[src/rtl/mem_arb_pkg.sv]
// mem_arb_pkg: shared bus sizes and response owner tag encoding
package mem_arb_pkg;
  localparam int SIZE_ADDR = 8;
  localparam int SIZE_DATA = 8;
  typedef enum logic [1:0] {
    OWN_NONE  = 2'd0,
    OWN_FETCH = 2'd1,
    OWN_DATA  = 2'd2
  } owner_e;
endpackage

[src/rtl/mem_arb_if.sv]
// mem_arb_if: fetch, data-access and memory-port signals of the arbiter
interface mem_arb_if;
  import mem_arb_pkg::*;
  logic                 iw_f_req;
  logic [SIZE_ADDR-1:0] iw_f_addr;
  logic                 ow_f_gnt;
  logic                 ow_f_rvalid;
  logic                 iw_d_req;
  logic                 iw_d_we;
  logic [SIZE_ADDR-1:0] iw_d_addr;
  logic [SIZE_DATA-1:0] iw_d_wdata;
  logic                 ow_d_gnt;
  logic                 ow_d_rvalid;
  logic [SIZE_DATA-1:0] ow_rdata;
  logic                 ow_mem_we;
  logic [SIZE_ADDR-1:0] ow_mem_addr;
  logic [SIZE_DATA-1:0] ow_mem_wdata;
  logic [SIZE_DATA-1:0] iw_mem_rdata;
  logic                 ow_stall_f;
  modport master (
    output iw_f_req, iw_f_addr, iw_d_req, iw_d_we, iw_d_addr, iw_d_wdata, iw_mem_rdata,
    input  ow_f_gnt, ow_f_rvalid, ow_d_gnt, ow_d_rvalid, ow_rdata,
           ow_mem_we, ow_mem_addr, ow_mem_wdata, ow_stall_f
  );
  modport slave (
    input  iw_f_req, iw_f_addr, iw_d_req, iw_d_we, iw_d_addr, iw_d_wdata, iw_mem_rdata,
    output ow_f_gnt, ow_f_rvalid, ow_d_gnt, ow_d_rvalid, ow_rdata,
           ow_mem_we, ow_mem_addr, ow_mem_wdata, ow_stall_f
  );
endinterface

[src/rtl/mem_arb.sv]
// mem_arb: single-port memory arbiter, data over fetch with fetch starvation guard
module mem_arb
  import mem_arb_pkg::*;
#(
  parameter int MAX_WAIT = 4,
  parameter int CNT_W    = 3
) (
  input  logic       iw_clk,
  input  logic       iw_rst,
  mem_arb_if.slave   bus
);
  localparam logic [CNT_W-1:0] MAX_W = CNT_W'(MAX_WAIT);
  logic [CNT_W-1:0]     wait_q, wait_d;
  owner_e               tag_q, tag_d;
  logic [SIZE_ADDR-1:0] addr_q, addr_d;
  logic [SIZE_DATA-1:0] wdata_q, wdata_d;
  logic                 f_gnt, d_gnt;
  // grant selection, wait counter, owner tag and held memory-port values
  always_comb begin
    f_gnt   = !iw_rst && bus.iw_f_req && (wait_q == MAX_W || !bus.iw_d_req);
    d_gnt   = !iw_rst && bus.iw_d_req && !f_gnt;
    wait_d  = (!bus.iw_f_req || f_gnt) ? '0 : (wait_q == MAX_W ? wait_q : wait_q + 1'b1);
    tag_d   = f_gnt ? OWN_FETCH : (d_gnt && !bus.iw_d_we) ? OWN_DATA : OWN_NONE;
    addr_d  = d_gnt ? bus.iw_d_addr : f_gnt ? bus.iw_f_addr : addr_q;
    wdata_d = d_gnt ? bus.iw_d_wdata : wdata_q;
  end
  // state registers; reset drops any pending response
  always_ff @(posedge iw_clk or posedge iw_rst) begin
    if (iw_rst) begin
      wait_q  <= '0;
      tag_q   <= OWN_NONE;
      addr_q  <= '0;
      wdata_q <= '0;
    end else begin
      wait_q  <= wait_d;
      tag_q   <= tag_d;
      addr_q  <= addr_d;
      wdata_q <= wdata_d;
    end
  end
  assign bus.ow_f_gnt     = f_gnt;
  assign bus.ow_d_gnt     = d_gnt;
  assign bus.ow_stall_f   = !iw_rst && bus.iw_f_req && !f_gnt;
  assign bus.ow_mem_we    = d_gnt && bus.iw_d_we;
  assign bus.ow_mem_addr  = addr_d;
  assign bus.ow_mem_wdata = wdata_d;
  assign bus.ow_f_rvalid  = tag_q == OWN_FETCH;
  assign bus.ow_d_rvalid  = tag_q == OWN_DATA;
  assign bus.ow_rdata     = bus.iw_mem_rdata;
endmodule

[src/flat_wrapper.sv]
// flat-port wrapper written by rule: the top's interface ports become plain ports
module mem_arb_flat import mem_arb_pkg::*;
#(
  parameter int MAX_WAIT = 4,
  parameter int CNT_W    = 3
)
  (iw_clk, iw_rst, bus_iw_f_req, bus_iw_f_addr, bus_iw_d_req, bus_iw_d_we, bus_iw_d_addr, bus_iw_d_wdata, bus_iw_mem_rdata, bus_ow_f_gnt, bus_ow_f_rvalid, bus_ow_d_gnt, bus_ow_d_rvalid, bus_ow_rdata, bus_ow_mem_we, bus_ow_mem_addr, bus_ow_mem_wdata, bus_ow_stall_f);
  mem_arb_if bus_i ();
  input  logic iw_clk;
  input  logic iw_rst;
  input wire logic [$bits(bus_i.iw_f_req)-1:0] bus_iw_f_req;
  input wire logic [$bits(bus_i.iw_f_addr)-1:0] bus_iw_f_addr;
  input wire logic [$bits(bus_i.iw_d_req)-1:0] bus_iw_d_req;
  input wire logic [$bits(bus_i.iw_d_we)-1:0] bus_iw_d_we;
  input wire logic [$bits(bus_i.iw_d_addr)-1:0] bus_iw_d_addr;
  input wire logic [$bits(bus_i.iw_d_wdata)-1:0] bus_iw_d_wdata;
  input wire logic [$bits(bus_i.iw_mem_rdata)-1:0] bus_iw_mem_rdata;
  output wire logic [$bits(bus_i.ow_f_gnt)-1:0] bus_ow_f_gnt;
  output wire logic [$bits(bus_i.ow_f_rvalid)-1:0] bus_ow_f_rvalid;
  output wire logic [$bits(bus_i.ow_d_gnt)-1:0] bus_ow_d_gnt;
  output wire logic [$bits(bus_i.ow_d_rvalid)-1:0] bus_ow_d_rvalid;
  output wire logic [$bits(bus_i.ow_rdata)-1:0] bus_ow_rdata;
  output wire logic [$bits(bus_i.ow_mem_we)-1:0] bus_ow_mem_we;
  output wire logic [$bits(bus_i.ow_mem_addr)-1:0] bus_ow_mem_addr;
  output wire logic [$bits(bus_i.ow_mem_wdata)-1:0] bus_ow_mem_wdata;
  output wire logic [$bits(bus_i.ow_stall_f)-1:0] bus_ow_stall_f;
  assign bus_i.iw_f_req = bus_iw_f_req;
  assign bus_i.iw_f_addr = bus_iw_f_addr;
  assign bus_i.iw_d_req = bus_iw_d_req;
  assign bus_i.iw_d_we = bus_iw_d_we;
  assign bus_i.iw_d_addr = bus_iw_d_addr;
  assign bus_i.iw_d_wdata = bus_iw_d_wdata;
  assign bus_i.iw_mem_rdata = bus_iw_mem_rdata;
  assign bus_ow_f_gnt = bus_i.ow_f_gnt;
  assign bus_ow_f_rvalid = bus_i.ow_f_rvalid;
  assign bus_ow_d_gnt = bus_i.ow_d_gnt;
  assign bus_ow_d_rvalid = bus_i.ow_d_rvalid;
  assign bus_ow_rdata = bus_i.ow_rdata;
  assign bus_ow_mem_we = bus_i.ow_mem_we;
  assign bus_ow_mem_addr = bus_i.ow_mem_addr;
  assign bus_ow_mem_wdata = bus_i.ow_mem_wdata;
  assign bus_ow_stall_f = bus_i.ow_stall_f;
  mem_arb #(.MAX_WAIT(MAX_WAIT), .CNT_W(CNT_W)) u_core (.iw_clk(iw_clk), .iw_rst(iw_rst), .bus(bus_i));
endmodule
[config.mk]
export PLATFORM = asap7
export DESIGN_NAME = mem_arb_flat
export DESIGN_NICKNAME = d
export VERILOG_FILES = /design/src/rtl/mem_arb_pkg.sv /design/src/rtl/mem_arb_if.sv /design/src/rtl/mem_arb.sv /design/src/flat_wrapper.sv
export SDC_FILE = /design/constraint.sdc
export NUM_CORES = 1
export LEC_CHECK = 0
export ABC_CLOCK_PERIOD_IN_PS = 490
export BUFFER_PORTS_ARGS = -buffer_cell BUFx2_ASAP7_75t_R
export CELL_PAD_IN_SITES_DETAIL_PLACEMENT = 0
export CELL_PAD_IN_SITES_GLOBAL_PLACEMENT = 1
export CORE_MARGIN = 2
export CORE_UTILIZATION = 37
export CORNER = BC
export DETAILED_ROUTE_END_ITERATION = 10
export GPL_TIMING_DRIVEN = 0
export PLACE_DENSITY = 0.95
export SLEW_MARGIN = 40
export SYNTH_ARGS = -nofsm -noshare
export SYNTH_HDL_FRONTEND = slang
export SYNTH_SLANG_ARGS = --single-unit
export TNS_END_PERCENT = 1
[constraint.sdc]
# times in ps, capacitances in fF
create_clock -name iw_clk -period 490 [get_ports iw_clk]
set_clock_uncertainty 20 [all_clocks]
set_input_delay 98 -clock iw_clk [delete_from_list [all_inputs] [get_ports iw_clk]]
set_output_delay 98 -clock iw_clk [all_outputs]
set_load 5 [all_outputs]
[asap7_excerpts/config.mk]
# From asap7/config.mk (excerpt)
# The design's config.mk overrides what is set with ?=.
export DONT_USE_CELLS          = *x1p*_ASAP7* *xp*_ASAP7*
export DONT_USE_CELLS          += SDF* ICG*
export IO_PLACER_H             ?= M4
export IO_PLACER_V             ?= M5
export MIN_ROUTING_LAYER       ?= M2
export MIN_CLK_ROUTING_LAYER   ?= M4
export MAX_ROUTING_LAYER       ?= M7
[asap7_excerpts/tech.lef]
# From asap7/lef/asap7_tech_1x_201209.lef (excerpt)
LAYER M1
  TYPE ROUTING ;
  DIRECTION VERTICAL ;
  PITCH 0.036 ;
  WIDTH 0.018 ;
END M1
LAYER M2
  TYPE ROUTING ;
  DIRECTION HORIZONTAL ;
  WIDTH 0.018 ;
  PITCH 0.045 0.036 ;
END M2
LAYER M3
  TYPE ROUTING ;
  DIRECTION VERTICAL ;
  PITCH 0.036 ;
  WIDTH 0.018 ;
END M3
LAYER M4
  TYPE ROUTING ;
  DIRECTION HORIZONTAL ;
  PITCH 0.048 ;
  WIDTH 0.024 ;
END M4
LAYER M5
  TYPE ROUTING ;
  DIRECTION VERTICAL ;
  PITCH 0.048 ;
  WIDTH 0.024 ;
END M5
LAYER M6
  TYPE ROUTING ;
  DIRECTION HORIZONTAL ;
  PITCH 0.064 ;
  WIDTH 0.032 ;
END M6
LAYER M7
  TYPE ROUTING ;
  DIRECTION VERTICAL ;
  PITCH 0.064 ;
  WIDTH 0.032 ;
  TYPE ROUTING ;
  DIRECTION VERTICAL ;
END M7
# From asap7/lef/asap7sc7p5t_28_R_1x_220121a.lef (excerpt)
SITE asap7sc7p5t
  CLASS CORE ;
  SIZE 0.054 BY 0.270 ;
END asap7sc7p5t
[asap7_excerpts/setRC.tcl]
# From asap7/setRC.tcl (excerpt)
# Resistance in kohm and capacitance in fF, per um of wire. Final timing uses extracted values instead.
set_layer_rc -layer M2 -resistance 4.62311E-02 -capacitance 1.84542E-01
set_layer_rc -layer M3 -resistance 3.63251E-02 -capacitance 1.53955E-01
set_layer_rc -layer M4 -resistance 2.03083E-02 -capacitance 1.89434E-01
set_layer_rc -layer M5 -resistance 1.93005E-02 -capacitance 1.71593E-01
set_layer_rc -layer M6 -resistance 1.18619E-02 -capacitance 1.76146E-01
set_layer_rc -layer M7 -resistance 1.25311E-02 -capacitance 1.47030E-01
set_wire_rc -signal -resistance 3.23151E-02 -capacitance 1.73323E-01
set_wire_rc -clock -resistance 5.13971E-02 -capacitance 1.44549E-01
[asap7_excerpts/cells.lib]
/* Excerpt of the cell library that the flow read, with its values unchanged. It holds, for a
   selection of cell families, the type with the most total area after synthesis of the first run.
   Some cells of the worst setup path after layout of the first run are included. Delay tables are
   given for some arcs of that path. Further tables are examples, with their first few index points
   only. All files have the units and conditions of the first. Everything else is left out. */
/* asap7/lib/NLDM/asap7sc7p5t_INVBUF_RVT_FF_nldm_220122.lib.gz */
library (asap7sc7p5t_INVBUF_RVT_FF_nldm_211120) {
  delay_model : table_lookup;
  capacitive_load_unit (1,ff);
  leakage_power_unit : "1pW";
  time_unit : "1ps";
  voltage_unit : "1V";
  input_threshold_pct_fall : 50;
  input_threshold_pct_rise : 50;
  nom_temperature : 0;
  nom_voltage : 0.77;
  output_threshold_pct_fall : 50;
  output_threshold_pct_rise : 50;
  slew_lower_threshold_pct_fall : 10;
  slew_lower_threshold_pct_rise : 10;
  slew_upper_threshold_pct_fall : 90;
  slew_upper_threshold_pct_rise : 90;
  operating_conditions (PVT_0P77V_0C) {
    process : 1;
    temperature : 0;
    voltage : 0.77;
  }
  lu_table_template (delay_template_7x7_x1) {
    variable_1 : input_net_transition;
    variable_2 : total_output_net_capacitance;
  }
  cell (BUFx2_ASAP7_75t_R) {
    area : 0.0729;
    pin (Y) {
      direction : output;
      function : "A";
      timing () {
        related_pin : "A";
        timing_sense : positive_unate;
        timing_type : combinational;
        cell_rise (delay_template_7x7_x1) {
          index_1 ("5, 10, 20, 40, 80, 160, 320");
          index_2 ("1.44, 2.88, 5.76, 11.52, 23.04, 46.08, 92.16");
          values ( \
            "12.833, 15.1458, 19.2469, 27.0069, 42.2618, 72.6543, 133.354", \
            "14.375, 16.6819, 20.7855, 28.5441, 43.7948, 74.1835, 134.892", \
            "17.1077, 19.4002, 23.4934, 31.2509, 46.5124, 76.8973, 137.61", \
            "20.8177, 23.184, 27.2907, 35.1222, 50.3904, 80.7705, 141.482", \
            "25.6039, 28.1015, 32.3042, 40.0777, 55.4388, 85.8452, 146.558", \
            "31.6728, 34.398, 38.8072, 46.5747, 61.8341, 92.0182, 152.527", \
            "38.4882, 41.6179, 46.4592, 54.3858, 69.8277, 100.137, 160.306" \
          );
        }
      }
    }
    pin (A) {
      direction : input;
      capacitance : 0.577042;
    }
  }
  cell (INVx1_ASAP7_75t_R) {
    area : 0.04374;
    leakage_power () {
      value : 32.6162;
    }
    pin (Y) {
      direction : output;
      function : "!A";
    }
    pin (A) {
      direction : input;
      capacitance : 0.683716;
    }
  }
}
/* asap7/lib/NLDM/asap7sc7p5t_OA_RVT_FF_nldm_211120.lib.gz */
library (asap7sc7p5t_OA_RVT_FF_nldm_211120) {
  cell (OA21x2_ASAP7_75t_R) {
    area : 0.10206;
    leakage_power () {
      value : 118.393;
    }
    pin (Y) {
      direction : output;
      function : "(A1 * B) + (A2 * B)";
    }
    pin (A1) {
      direction : input;
      capacitance : 0.618357;
    }
    pin (A2) {
      direction : input;
      capacitance : 0.64849;
    }
    pin (B) {
      direction : input;
      capacitance : 0.636321;
    }
  }
}
/* asap7/lib/NLDM/asap7sc7p5t_SIMPLE_RVT_FF_nldm_211120.lib.gz */
library (asap7sc7p5t_SIMPLE_RVT_FF_nldm_250407) {
  lu_table_template (delay_template_7x7) {
    variable_1 : input_net_transition;
    variable_2 : total_output_net_capacitance;
  }
  cell (AND3x1_ASAP7_75t_R) {
    area : 0.08748;
    cell_leakage_power : 64.4823;
    leakage_power () {
      value : 64.4823;
    }
    pin (Y) {
      direction : output;
      function : "(A * B * C)";
    }
    pin (A) {
      direction : input;
      capacitance : 0.653322;
    }
    pin (B) {
      direction : input;
      capacitance : 0.612447;
    }
    pin (C) {
      direction : input;
      capacitance : 0.645417;
    }
  }
  cell (NAND2x1_ASAP7_75t_R) {
    area : 0.08748;
    pin (Y) {
      direction : output;
      function : "(!A) + (!B)";
      timing () {
        related_pin : "A";
        timing_sense : negative_unate;
        timing_type : combinational;
        cell_rise (delay_template_7x7) {
          index_1 ("5, 10, 20, 40, 80, 160, 320");
          index_2 ("0.72, 1.44, 2.88, 5.76, 11.52, 23.04, 46.08");
          values ( \
            "7.75494, 9.7572, 13.6493, 21.2951, 36.4812, 66.7706, 127.311", \
            "9.39398, 11.4082, 15.3268, 23.0008, 38.2052, 68.507, 129.047", \
            "12.2943, 14.6909, 18.764, 26.4519, 41.6977, 72.0438, 132.584", \
            "16.4925, 19.5726, 24.8797, 33.49, 48.736, 79.0879, 139.679", \
            "22.6271, 26.6672, 33.6571, 44.9163, 62.784, 93.2773, 153.858", \
            "31.9254, 37.2873, 46.4897, 61.2265, 84.8613, 121.191, 182.38", \
            "47.13, 54.009, 65.6682, 85.2453, 116.418, 164.373, 238.201" \
          );
        }
      }
    }
    pin (A) {
      direction : input;
      capacitance : 1.07898;
    }
    pin (B) {
      direction : input;
      capacitance : 1.08055;
    }
  }
  cell (OR3x1_ASAP7_75t_R) {
    area : 0.08748;
    cell_leakage_power : 72.8067;
    leakage_power () {
      value : 72.8067;
    }
    pin (Y) {
      direction : output;
      function : "(A) + (B) + (C)";
    }
    pin (A) {
      direction : input;
      capacitance : 0.653695;
    }
    pin (B) {
      direction : input;
      capacitance : 0.613187;
    }
    pin (C) {
      direction : input;
      capacitance : 0.646268;
    }
  }
}
/* asap7/lib/NLDM/asap7sc7p5t_SEQ_RVT_FF_nldm_220123.lib */
library (asap7sc7p5t_SEQ_RVT_FF_nldm_220123) {
  power_lut_template (passive_power_template_7x1) {
    variable_1 : input_transition_time;
  }
  cell (DFFASRHQNx1_ASAP7_75t_R) {
    area : 0.37908;
    leakage_power () {
      value : 190.671;
    }
    pin (QN) {
      direction : output;
      function : "IQN";
    }
    pin (CLK) {
      direction : input;
      capacitance : 0.503152;
      internal_power () {
        when : "(!D * !RESETN * !SETN * !QN)";
        rise_power (passive_power_template_7x1) {
          index_1 ("5, 10, 20");
          values ( \
            "0.3345, 0.32966, 0.324972" \
          );
        }
      }
    }
    pin (D) {
      direction : input;
      capacitance : 0.623429;
    }
    pin (RESETN) {
      direction : input;
      capacitance : 0.802909;
    }
    pin (SETN) {
      direction : input;
      capacitance : 1.16446;
    }
    ff (IQN,IQNN) {
      clear : "!SETN";
      clocked_on : "CLK";
      next_state : "!D";
      preset : "!RESETN";
    }
  }
}
# == Yosys cells after proc, flatten, opt, wreduce, memory -nomap -nowiden ==
# Index checks and enable logic that the tools add are counted.
# classes
add_sub_neg,1
n_eq_ne,4
muxes,7
n_reduce_logical,14
# ops
op,n
$mux 8,3
$logic_and 1x1->1,7
$mux 3,2
$logic_not 1->1,5
$mux 2,2
$add 3x1->3 const B,1
$eq 3x3->1 const B,1
$eq 2x1->1 const B,1
$eq 2x2->1 const B,1
$logic_or 1x1->1,2
$ne 2x1->1 const B,1
# word_totals
regBits,21
in_bits,37
output_inout_bits,30
wordCells,30

# == Longest topological paths before layout ==
# Gate-level depths: netlist of the first run.
# depth
depth_word,8
mapped_depth,5
mapped_depth_nobuf,5

# == Worst setup path before layout of the first run ==
# OpenSTA, ideal clock, no wires.
# synth_timing
path_kind,input port to output port
start,in iw_rst
end,out bus_ow_mem_addr[2]
t_arrival_ps,204.7
required_time_ps,372.0
path_slack_ps,167.3
path_stages,5
path_buffers,0
path_cell_list,INVx4 -> NAND2x1 -> OR2x6 -> INVx4 -> OA21x2
# synth_between
elab_chain_len,6
elab_cells_between_ends,8
classes_between,mux (2); reduce/logical (6)
# synth_rtl
element,line_no,rtl
"start, declared",flat_wrapper.sv:10,input logic iw_rst;
$logic_not 1->1 *,mem_arb.sv:20,f_gnt = !iw_rst && bus.iw_f_req && (wait_q == MAX_W || !bus.iw_d_req);
$logic_and 1x1->1 * (2 in a row),mem_arb.sv:20,
named net bus_ow_f_gnt,flat_wrapper.sv:18,output wire logic [$bits(bus_i.ow_f_gnt)-1:0] bus_ow_f_gnt;
$logic_not 1->1,mem_arb.sv:21,d_gnt = !iw_rst && bus.iw_d_req && !f_gnt;
$logic_and 1x1->1,mem_arb.sv:21,
$mux 8 *,mem_arb.sv:24,addr_d = d_gnt ? bus.iw_d_addr : f_gnt ? bus.iw_f_addr : addr_q;
"end, declared",flat_wrapper.sv:24,output wire logic [$bits(bus_i.ow_mem_addr)-1:0] bus_ow_mem_addr;
# The timed path passes the listed nets; every way through them passes the cells marked *.

# == Worst setup path in the final report of the first run ==
# layout_timing
start,in iw_rst
end,out bus_ow_mem_addr[6]
# layout_between
elab_chain_len,6
elab_cells_between_ends,8
classes_between,mux (2); reduce/logical (6)
# layout_rtl
element,line_no
$logic_not 1->1 *,"mem_arb.sv:20, mem_arb.sv:21"
$logic_and 1x1->1 (2 in a row),mem_arb.sv:20
$logic_not 1->1,mem_arb.sv:21
$logic_and 1x1->1,mem_arb.sv:21
$mux 8 *,mem_arb.sv:24
# Every way passes the cells marked *; elsewhere a longest branch is shown, timed or not.

# == The excerpt's cells in the synthesized netlist of the first run ==
# synth_cell_usage
cell,n,total_area_um2
DFFASRHQNx1,21,7.961
OA21x2,17,1.735
OR3x1,14,1.225
INVx1,19,0.831
AND3x1,9,0.787
BUFx2,8,0.583
NAND2x1,1,0.087
types not in the excerpt (17),36,3.747
total,125,16.957

# == Worst setup path after layout of the first run, arc by arc ==
# Loads are pin plus wire capacitance. Wire resistance can move a delay away from a plain table lookup.
# layout_launch
path_kind,input port to output port
input_arrival_ps,98.0
# layout_path_arcs
cell,pins,edges,input_wire_delay_ps,input_transition_ps,load_fF,arc_delay_ps,out_arrival_ps
BUFx2,A to Y,rise to rise,0.1,0.2,2.62,13.2,111.2
INVx4,A to Y,rise to fall,0.2,11.1,27.37,14.4,125.8
NAND2x1,A to Y,fall to rise,7.3,46.9,7.46,39.8,173.0
OR2x6,A to Y,rise to rise,0.3,56.1,5.00,27.4,200.7
INVx4,A to Y,rise to fall,0.4,11.4,5.31,7.5,208.7
OA21x2,A1 to Y,fall to fall,0.5,10.0,1.71,18.4,227.6
BUFx2,A to Y,fall to fall,0.2,8.9,5.39,19.7,247.5
# layout_path_end
t_arrival_ps,248.3
required_time_ps,372.0
path_slack_ps,123.7

==> metrics, run 1 <==
status=finished clean; dpl ws=123 ps; Pleak=11.5 nW; Avg Inst Size Synth=0.136 um^2; Die Area=116 um^2; CP startpoint=iw_rst; synthesized area=17.0 um^2; WHS Endpoint=u_core.wdata_q[0]; Crit path largest cell delay=40 ps; most frequent cells in the layout=BUFx2, DFFASRHQNx1, TIEHIx1; Final Setup Violations=0; worst path bufs/invs=4; first-pass GRT wire length=652 um; Crit. End Element=output pin; xor/xnor share of the synthesized area=0.00946; Setup CP Type=in2out; f_max=2730 MHz; worst skew pair latency=34 ps; commonest non-fill, non-tap cell in the layout=BUFx2; Worst Max-Slew Pin Slew=61.9 ps; Port Buffers=57; Routed Antenna Nets=0; Worst setup SP type=input port; first-pass iteration count of the detailed router=2; FP Rows=24; worst min-delay path category=reg2reg; average wire per standard cell=1.67 um; Fin Setup TNS=0 ps; FF-to-FF setup slack=305 ps; synthesized-area fraction occupied by adder cells=0; Req. time, crit path=372 ps; main combinational cell family by area after synthesis=simple AND/OR/NAND/NOR gates; Synth top area share=0.469; routed vias=1382; Pwr Density=6910 nW/um^2; vias per inst=5.44; Max FO, Critical Path=30; Die W=10.8 um; H-tree Lvls=1; initial drt markers=19; Max Buffers Root-to-Sink=2; # hold bufs at CTS=0; R2R Path Start=u_core.wait_q[0]; largest vdd supply drop=0.00133 V; critical path, cell by cell=BUFx2 > INVx4 > NAND2x1 > OR2x6 > INVx4 > OA21x2 > BUFx2; diode count=0; worst r2r dst=u_core.wait_q[2]; max_slew headroom=0.807; fin. max-slew vios=0; Yosys warnings=1; clock slew at reported path FFs=24 ps; cells on worst reg2reg path=4; kind of cell adding the most delay to the critical path=simple AND/OR/NAND/NOR gates; Seq/Total Area, Yosys=0.469; drt total wl=425 um; GRT Residual Overflow=0; Max Cap Violations=0; Arr. time, crit path=248 ps; routability cong.=0.516; # resized after CTS=0; die height=10.8 um; clk sinks=21; minimum period implied by the final worst setup slack=366 ps; area grow syn2layout=39.6%; maximum number of pins on one net before global-route repair=31; Crit-path slowest cell=NAND2x1; Ports=67; initial core utilization=0.391; Unique masters post-synth=24; Power Total=0.000164 W; Synth area leader=DFFASRHQNx1; RSZ-0062 raised after global routing=no; HP Start=u_core.wdata_q[0]; M4 WL post-DR=35 um; GRT Total Usage=0.0445; CTS root buf=BUFx2; Final HPWL DP=364 um; Simple-Gate Fraction of Synth Area=0.201; synthesized flop and latch total=21; wl on M2=135 um; core area=43.4 um^2; final period utilization=0.748; Nets=244; CTS tree=built; clock buffer count from CTS=3; final hold violations=0; PnR worst setup slack=124 ps; share of cells above drive strength 1=0.519; postcts setup bufs=0; M3 Wirelength=191 um; Compound-Gate Fraction of Synth Area=0.187; Synth area leaders=DFFASRHQNx1, OA21x2, OR3x1, INVx1, AND3x1; number of global-route vias before repair=1334; Synth Instances=125; WHS Path Cells=2; # DRC=0
cell type report:
class	instances	area [um^2]
plain buffers	12	1.02
clock buffers	4	0.292
fillers	259	19.7
inverters	24	1.18
multi-input cells	67	6.75
flip-flops and latches	21	7.96
well taps	48	1.40
tie cells	21	0.919
repair buffers	57	4.16
cell families (layout without fill, tap and decap cells):
family / Yosys count / after routing
xor gates and xnor gates: 1 / 1
buffers and inverters: 36 / 97
DFF: 21 / 21
other: 1 / 21
AOI/OAI and AO/OA: 30 / 30
and+or+nand+nor: 36 / 36
worst max-delay path by stage:
stage / end / depth (start not counted)
global placement: bus_ow_mem_addr[7] / 7
global route: bus_ow_mem_addr[7] / 7
detailed placement: bus_ow_mem_addr[1] / 7
floorplan: bus_ow_mem_addr[2] / 5
CTS: bus_ow_mem_addr[1] / 7
finish: bus_ow_mem_addr[6] / 7
through the flow:
stage	utilization	instances	hold slack [ps]	instance area, um^2
finish	0.546	254	28.2	23.7
global route	0.546	254	29.3	23.7
global placement	0.539	250	27.6	23.4
CTS	0.546	254	28.1	23.7
detailed placement	0.539	250	27.8	23.4
floorplan	-	145	35.3	17.8
worst min-delay path: cells and delay by family, from the launching register on:
| family | cells | cell delay, ps |
|---|---|---|
| buf+inv | 1 | 6 |
| compound gates | 1 | 17 |
| flops | 1 | 40 |
synthesized netlist by cell type:
master,count
BUFx6f,1
OR2x6,1
OA33x2,3
XOR2x2,1
INVx4,2
NAND2x1,1
AND3x1,9
OA31x2,1
INVx2,3
BUFx3,2
AND4x1,1
TIEHIx1,1
BUFx4f,1
INVx1,19
OA21x2,17
AND2x2,4
NOR2x1,3
BUFx2,8
NAND2x2,1
DFFASRHQNx1,21
OR3x1,14
NOR3x1,1
AND4x2,1
AO21x1,9
metal layers:
layer | vias to the layer above | GRT usage | share of wire
M1 | 546 | - | -
M2 | 684 | 0.0810 | 0.32
M3 | 97 | 0.0847 | 0.45
M4 | 55 | 0.0153 | 0.082
M5 | 0 | 0.0388 | 0.15
M6 | 0 | 0 | 0
M7 | - | 0 | 0
registers in the layout, indices dropped and copies added, names as in the netlist:
register and count:
u_core.tag_q 2, u_core.wait_q 3, u_core.wdata_q 8, u_core.addr_q 8
power breakdown:
part | total, W | internal (W) | switching [W] | leakage, nW
clock network | 0.0000295 | 0.0000109 | 0.0000185 | 0.174
logic | 0.0000678 | 0.0000304 | 0.0000375 | 8.86
registers | 0.0000664 | 0.0000628 | 0.00000360 | 2.47
total | 0.000164 | 0.000104 | 0.0000596 | 11.5
Note: power is estimated with default switching activity, not from simulation.
==> run 2: changes to the inputs <==
--- a/config.mk
+++ b/config.mk
@@ -5,16 +5,16 @@
 export SDC_FILE = /design/constraint.sdc
 export NUM_CORES = 1
 export LEC_CHECK = 0
-export ABC_CLOCK_PERIOD_IN_PS = 490
+export ABC_CLOCK_PERIOD_IN_PS = 373
 export BUFFER_PORTS_ARGS = -buffer_cell BUFx2_ASAP7_75t_R
 export CELL_PAD_IN_SITES_DETAIL_PLACEMENT = 0
 export CELL_PAD_IN_SITES_GLOBAL_PLACEMENT = 1
 export CORE_MARGIN = 2
-export CORE_UTILIZATION = 37
+export CORE_UTILIZATION = 35
 export CORNER = BC
 export DETAILED_ROUTE_END_ITERATION = 10
 export GPL_TIMING_DRIVEN = 0
-export PLACE_DENSITY = 0.95
+export PLACE_DENSITY = 0.93
 export SLEW_MARGIN = 40
 export SYNTH_ARGS = -nofsm -noshare
 export SYNTH_HDL_FRONTEND = slang
==> constraint.sdc (replaced) <==
# times in ps, capacitances in fF
create_clock -name iw_clk -period 373 [get_ports iw_clk]
set_clock_uncertainty 20 [all_clocks]
set_input_delay 74.6 -clock iw_clk [delete_from_list [all_inputs] [get_ports iw_clk]]
set_output_delay 74.6 -clock iw_clk [all_outputs]
set_load 5 [all_outputs]
==> run 2 against run 1 <==
  * Flip-flop and latch count unchanged
  * Cell area is 0.25% higher
  * Register-to-register slack got worse by 120 ps
  * Critical path type unchanged
  * Largest cell class unchanged
==> metrics, run 2 (synthesized netlist as in run 1, its figures left out) <==
FF-to-FF setup slack=187 ps (-118 ps); core area=46.3 um^2 (+6.7%); cells on worst reg2reg path=5 (+1); GRT Total Usage=0.0456 (+0.00106); RSZ-0062 raised after global routing=no; Worst Max-Slew Pin Slew=63.0 ps (+1.09 ps); max_slew headroom=0.803 (-0.00339); maximum number of pins on one net before global-route repair=31 (unchanged); Max Buffers Root-to-Sink=2 (unchanged); H-tree Lvls=1 (unchanged); clock buffer count from CTS=3 (unchanged); Final HPWL DP=382 um (+5.1%); drt total wl=452 um (+6.4%); R2R Path Start=u_core.wait_q[2]; routability cong.=0.517 (+0.29%); worst r2r dst=u_core.wdata_q[1]; clock slew at reported path FFs=24 ps (about the same); initial core utilization=0.366 (-0.0245); f_max=3070 MHz; largest registers=u_core.addr_q: 8 flops, u_core.wdata_q: 8 flops, u_core.wait_q: 3 flops; fin. max-slew vios=0 (unchanged); critical path, cell by cell=BUFx2 > INVx4 > NAND2x1 > OR2x6 > INVx4 > OA21x2 > BUFx2; routed vias=1446 (+4.6%); diode count=0 (unchanged); Routed Antenna Nets=0 (unchanged); GRT Residual Overflow=0 (unchanged); CP startpoint=iw_rst; clk sinks=21 (unchanged); commonest non-fill, non-tap cell in the layout=BUFx2; first-pass GRT wire length=713 um (+9.4%); first-pass iteration count of the detailed router=2 (unchanged); share of cells above drive strength 1=0.519 (unchanged); Pleak=11.5 nW (unchanged); area grow syn2layout=40.0%; fillers=282 (+8.9%); Setup CP Type=in2out; Final Setup Violations=0 (unchanged); Crit-path slowest cell=NAND2x1; Nets=244 (unchanged); Req. time, crit path=278 ps (-94 ps); number of global-route vias before repair=1416 (+6.1%); initial drt markers=47 (+28); # DRC=0 (unchanged); # resized after CTS=0 (unchanged); die height=11.0 um (+1.8%); final hold violations=0 (unchanged); CTS root buf=BUFx2; Die Area=120 um^2 (+3.6%); final period utilization=0.875; Fin Setup TNS=0 ps (unchanged); vias per inst=5.65 (+3.8%); Die W=11.0 um (+1.8%); Max Cap Violations=0 (unchanged); most frequent cells in the layout=BUFx2, DFFASRHQNx1, TIEHIx1; Max FO, Critical Path=30 (unchanged); Worst setup SP type=input port; PnR worst setup slack=46.7 ps (-76.9 ps); minimum period implied by the final worst setup slack=326 ps; Crit. End Element=output pin; # hold bufs at CTS=0 (unchanged); Port Buffers=57 (unchanged); Crit path largest cell delay=42 ps (+2 ps); average wire per standard cell=1.77 um (+5.5%); CTS tree=built; dpl ws=51.5 ps (-71.3 ps); Arr. time, crit path=232 ps (-17 ps); Pwr Density=9110 nW/um^2 (+32%); status=finished clean; postcts setup bufs=0 (unchanged); Ports=67 (unchanged); worst skew pair latency=35 ps (about the same); worst min-delay path category=in2async; largest vdd supply drop=0.00162 V (+22%); FP Rows=25 (+4.2%)
-- run 2: cell counts in the layout (fill, tap and decap cells not counted) --
No cell type changed its count.
-- run 2: routing by layer --
metal  vias to the layer above  track usage  routed length (um)
M1                         546            -                   -
M2                         741       0.0805                 147
M3                         109       0.0904                 210
M4                          50       0.0257                  50
M5                           0       0.0268                  43
M6                           0            0                   0
M7                           -            0                   0
-- run 2: cell type report --
type | instances | area, um^2 | share of cell area
Buffer | 12 | 1.02 | 0.0430
Clock buffer | 4 | 0.292 | 0.0123
Inverter | 24 | 1.18 | 0.0498
Multi-Input combinational cell | 67 | 6.75 | 0.284
Sequential cell | 21 | 7.96 | 0.335
Tap cell | 50 | 1.46 | 0.0614
Tie cell | 21 | 0.919 | 0.0387
Timing Repair Buffer | 57 | 4.16 | 0.175
-- run 2: worst max-delay path: cells and delay by family --
| kind | cells | cell delay, ps |
|---|---|---|
| and+or+nand+nor | 2 | 70 |
| buffers and inverters | 4 | 55 |
| AOI/OAI and AO/OA | 1 | 18 |
-- run 2: worst max-delay path by stage --
stage	end	slack, ps
floorplan	bus_ow_mem_addr[2]	97
global placement	bus_ow_mem_addr[7]	50
detailed placement	bus_ow_mem_addr[7]	52
CTS	bus_ow_mem_addr[7]	51
global route	bus_ow_mem_addr[4]	43
finish	bus_ow_mem_addr[4]	47
-- run 2: stage by stage --
step                      cell area (um^2)  std cells  total power (W)  hold WS [ps]   util
after floorplan                       17.8        145         0.000154          35.3      -
after global placement                23.4        252         0.000179          27.7  0.506
after detailed placement              23.4        252         0.000179          28.1  0.506
after CTS                             23.7        256         0.000218          27.0  0.513
after global routing                  23.7        256         0.000225          23.6  0.513
final                                 23.7        256         0.000216          23.4  0.513
-- run 2: report_power, final --
| part | switching, W | internal, W | leakage (nW) |
|---|---|---|---|
| Clock | 0.0000253 | 0.0000144 | 0.174 |
| Sequential | 0.00000493 | 0.0000825 | 2.47 |
| Combinational | 0.0000493 | 0.0000399 | 8.86 |
==> run 3: changes to the inputs <==
--- a/config.mk
+++ b/config.mk
@@ -14,7 +14,7 @@
 export CORNER = BC
 export DETAILED_ROUTE_END_ITERATION = 10
 export GPL_TIMING_DRIVEN = 0
-export PLACE_DENSITY = 0.93
+export PLACE_DENSITY = 0.86
 export SLEW_MARGIN = 40
 export SYNTH_ARGS = -nofsm -noshare
 export SYNTH_HDL_FRONTEND = slang
==> run 3 against run 2 <==
  * Setup slack improved by 4.3 ps
  * Sequential power about the same
  * Via count fell by 2.8%
  * Cell count unchanged
  * Cell area barely moved
  * Critical path depth unchanged
  * Hold slack lost 0.20 ps
  * Global-route usage is 0.12 points lower
  * First-iteration DRC count shrank 55%
  * Highest routed layer unchanged
==> metrics, run 3 (synthesized netlist as in run 1, its figures left out) <==
number of global-route vias before repair=1398 (-1.3%); Max FO, Critical Path=30 (unchanged); switching share of power=0.379 (+0.0116); Fin Setup TNS=0 ps (unchanged); die height=11.0 um (unchanged); commonest non-fill, non-tap cell in the layout=BUFx2; Setup CP Type=in2out; Die Area=120 um^2 (unchanged); vias per inst=5.49 (-2.8%); final period utilization=0.863 (-0.0115); minimum period implied by the final worst setup slack=322 ps (-4.30 ps); routed vias=1406 (-2.8%); RSZ-0062 raised after global routing=no; first-pass GRT wire length=690 um (-3.2%); # hold bufs at CTS=0 (unchanged); Pleak=11.5 nW (+0.19%); f_max=3110 MHz (+1.3%); register area=7.96 um^2 (unchanged); Port Buffers=57 (unchanged); Worst setup SP type=input port; Routed Antenna Nets=0 (unchanged); status=finished clean; area grow syn2layout=40.1% (about the same); fillers=280 (-0.71%); Flop pwr share=0.401 (-0.003); Max Cap Violations=0 (unchanged); PnR worst setup slack=51.0 ps (+4.30 ps); routability cong.=0.531 (+2.6%); M3 Wirelength=221 um (+5.2%); initial drt markers=21 (-55%); clk sinks=21 (unchanged); FF-to-FF setup slack=185 ps (-2 ps); final hold violations=0 (unchanged); Max Buffers Root-to-Sink=2 (unchanged); wl on M2=140 um (-4.8%); CTS tree=built; # DRC=0 (unchanged); Pwr Density=9170 nW/um^2 (+0.67%); largest vdd supply drop=0.00182 V (+12%); fin. max-slew vios=0 (unchanged); maximum number of pins on one net before global-route repair=31 (unchanged); first-pass iteration count of the detailed router=3 (+1); Worst Max-Slew Pin Slew=58.6 ps (-4.36 ps); switching power total=0.0000827 W (+3.9%); largest registers=u_core.addr_q: 8 flops, u_core.wdata_q: 8 flops, u_core.wait_q: 3 flops; core area=46.3 um^2 (unchanged); CTS root buf=BUFx2; Crit. End Element=output pin; worst min-delay path category=in2async; postcts setup bufs=0 (unchanged); share of cells above drive strength 1=0.519 (unchanged); GRT Residual Overflow=0 (unchanged); Final Setup Violations=0 (unchanged); GRT Total Usage=0.0444 (-0.00120); Clk pwr share=0.190 (+0.006); Die W=11.0 um (unchanged); clock slew at reported path FFs=28 ps (+4 ps); P_int=0.000135 W (-1.1%); dpl ws=51.9 ps (+0.362 ps); Ports=67 (unchanged); drt total wl=452 um (unchanged); diode count=0 (unchanged); # resized after CTS=0 (unchanged); Arr. time, crit path=227 ps (-4 ps); clock buffer count from CTS=3 (unchanged); Multi-input gate area=6.75 um^2 (unchanged); max_slew headroom=0.817 (+0.0136); initial core utilization=0.366 (unchanged); worst skew pair latency=35 ps (about the same); average wire per standard cell=1.77 um (unchanged); H-tree Lvls=1 (unchanged); M4 WL post-DR=27 um (-46%); Gate power share=0.409 (-0.003); Nets=244 (unchanged); FP Rows=25 (unchanged); Final HPWL DP=378 um (-1.0%); most frequent cells in the layout=BUFx2, DFFASRHQNx1, TIEHIx1; Req. time, crit path=278 ps (about the same)
[run 3: changes by cell type in the layout (fill, tap and decap cells not counted)]
cell / change
BUFx2: -1
INVx4: +1
[run 3: area by class of cell]
type                       instances  area share
buffer                            12      0.0430
clock buffer                       3     0.00921
clock inverter                     1     0.00368
inverter                          24      0.0497
multi-input combinational         67       0.284
sequential                        21       0.335
tap                               50      0.0614
tie                               21      0.0387
timing repair buffer              57       0.175
[run 3: final timing paths]
path / startpoint / endpoint / depth (start not counted)
max: iw_rst / bus_ow_mem_addr[2] / 7
min: iw_rst / u_core.wdata_q[2] / 2
max reg2reg: u_core.wait_q[0] / u_core.wait_q[2] / 4
min reg2reg: u_core.wdata_q[7] / u_core.wdata_q[7] / 2
max in group asynchronous: iw_rst / u_core.addr_q[6] / 2
min in group iw_clk: u_core.wdata_q[7] / u_core.wdata_q[7] / 2
[run 3: power groups by stage]
stage	registers (W)	logic, W	clock network, W
finish	0.0000874	0.0000891	0.0000414
floorplan	0.0000890	0.0000648	0
detailed placement	0.0000896	0.0000898	0
global placement	0.0000894	0.0000898	0
global route	0.0000880	0.0000929	0.0000444
CTS	0.0000875	0.0000901	0.0000425
[run 3: stage by stage]
step	total power (W)	instances	utilization	hold WS [ps]	area (um^2)
final	0.000218	256	0.513	23.2	23.8
after global routing	0.000225	256	0.513	22.2	23.8
after CTS	0.000220	256	0.513	23.7	23.8
after detailed placement	0.000179	252	0.506	28.1	23.4
after global placement	0.000179	252	0.506	27.7	23.4
after floorplan	0.000154	145	-	35.3	17.8
[run 3: critical path, cell delays in order]
cell	delay (ps)
BUFx2	13
INVx4	17
NAND2x1	40
OR2x6	28
INVx4	8
OA21x2	18
BUFx2	19
[run 3: routing by layer]
layer,track usage,part of all wire
M2,0.0733,0.31
M4,0.0106,0.060
M5,0.0400,0.14
M7,0,0
M6,0,0
M3,0.0931,0.49
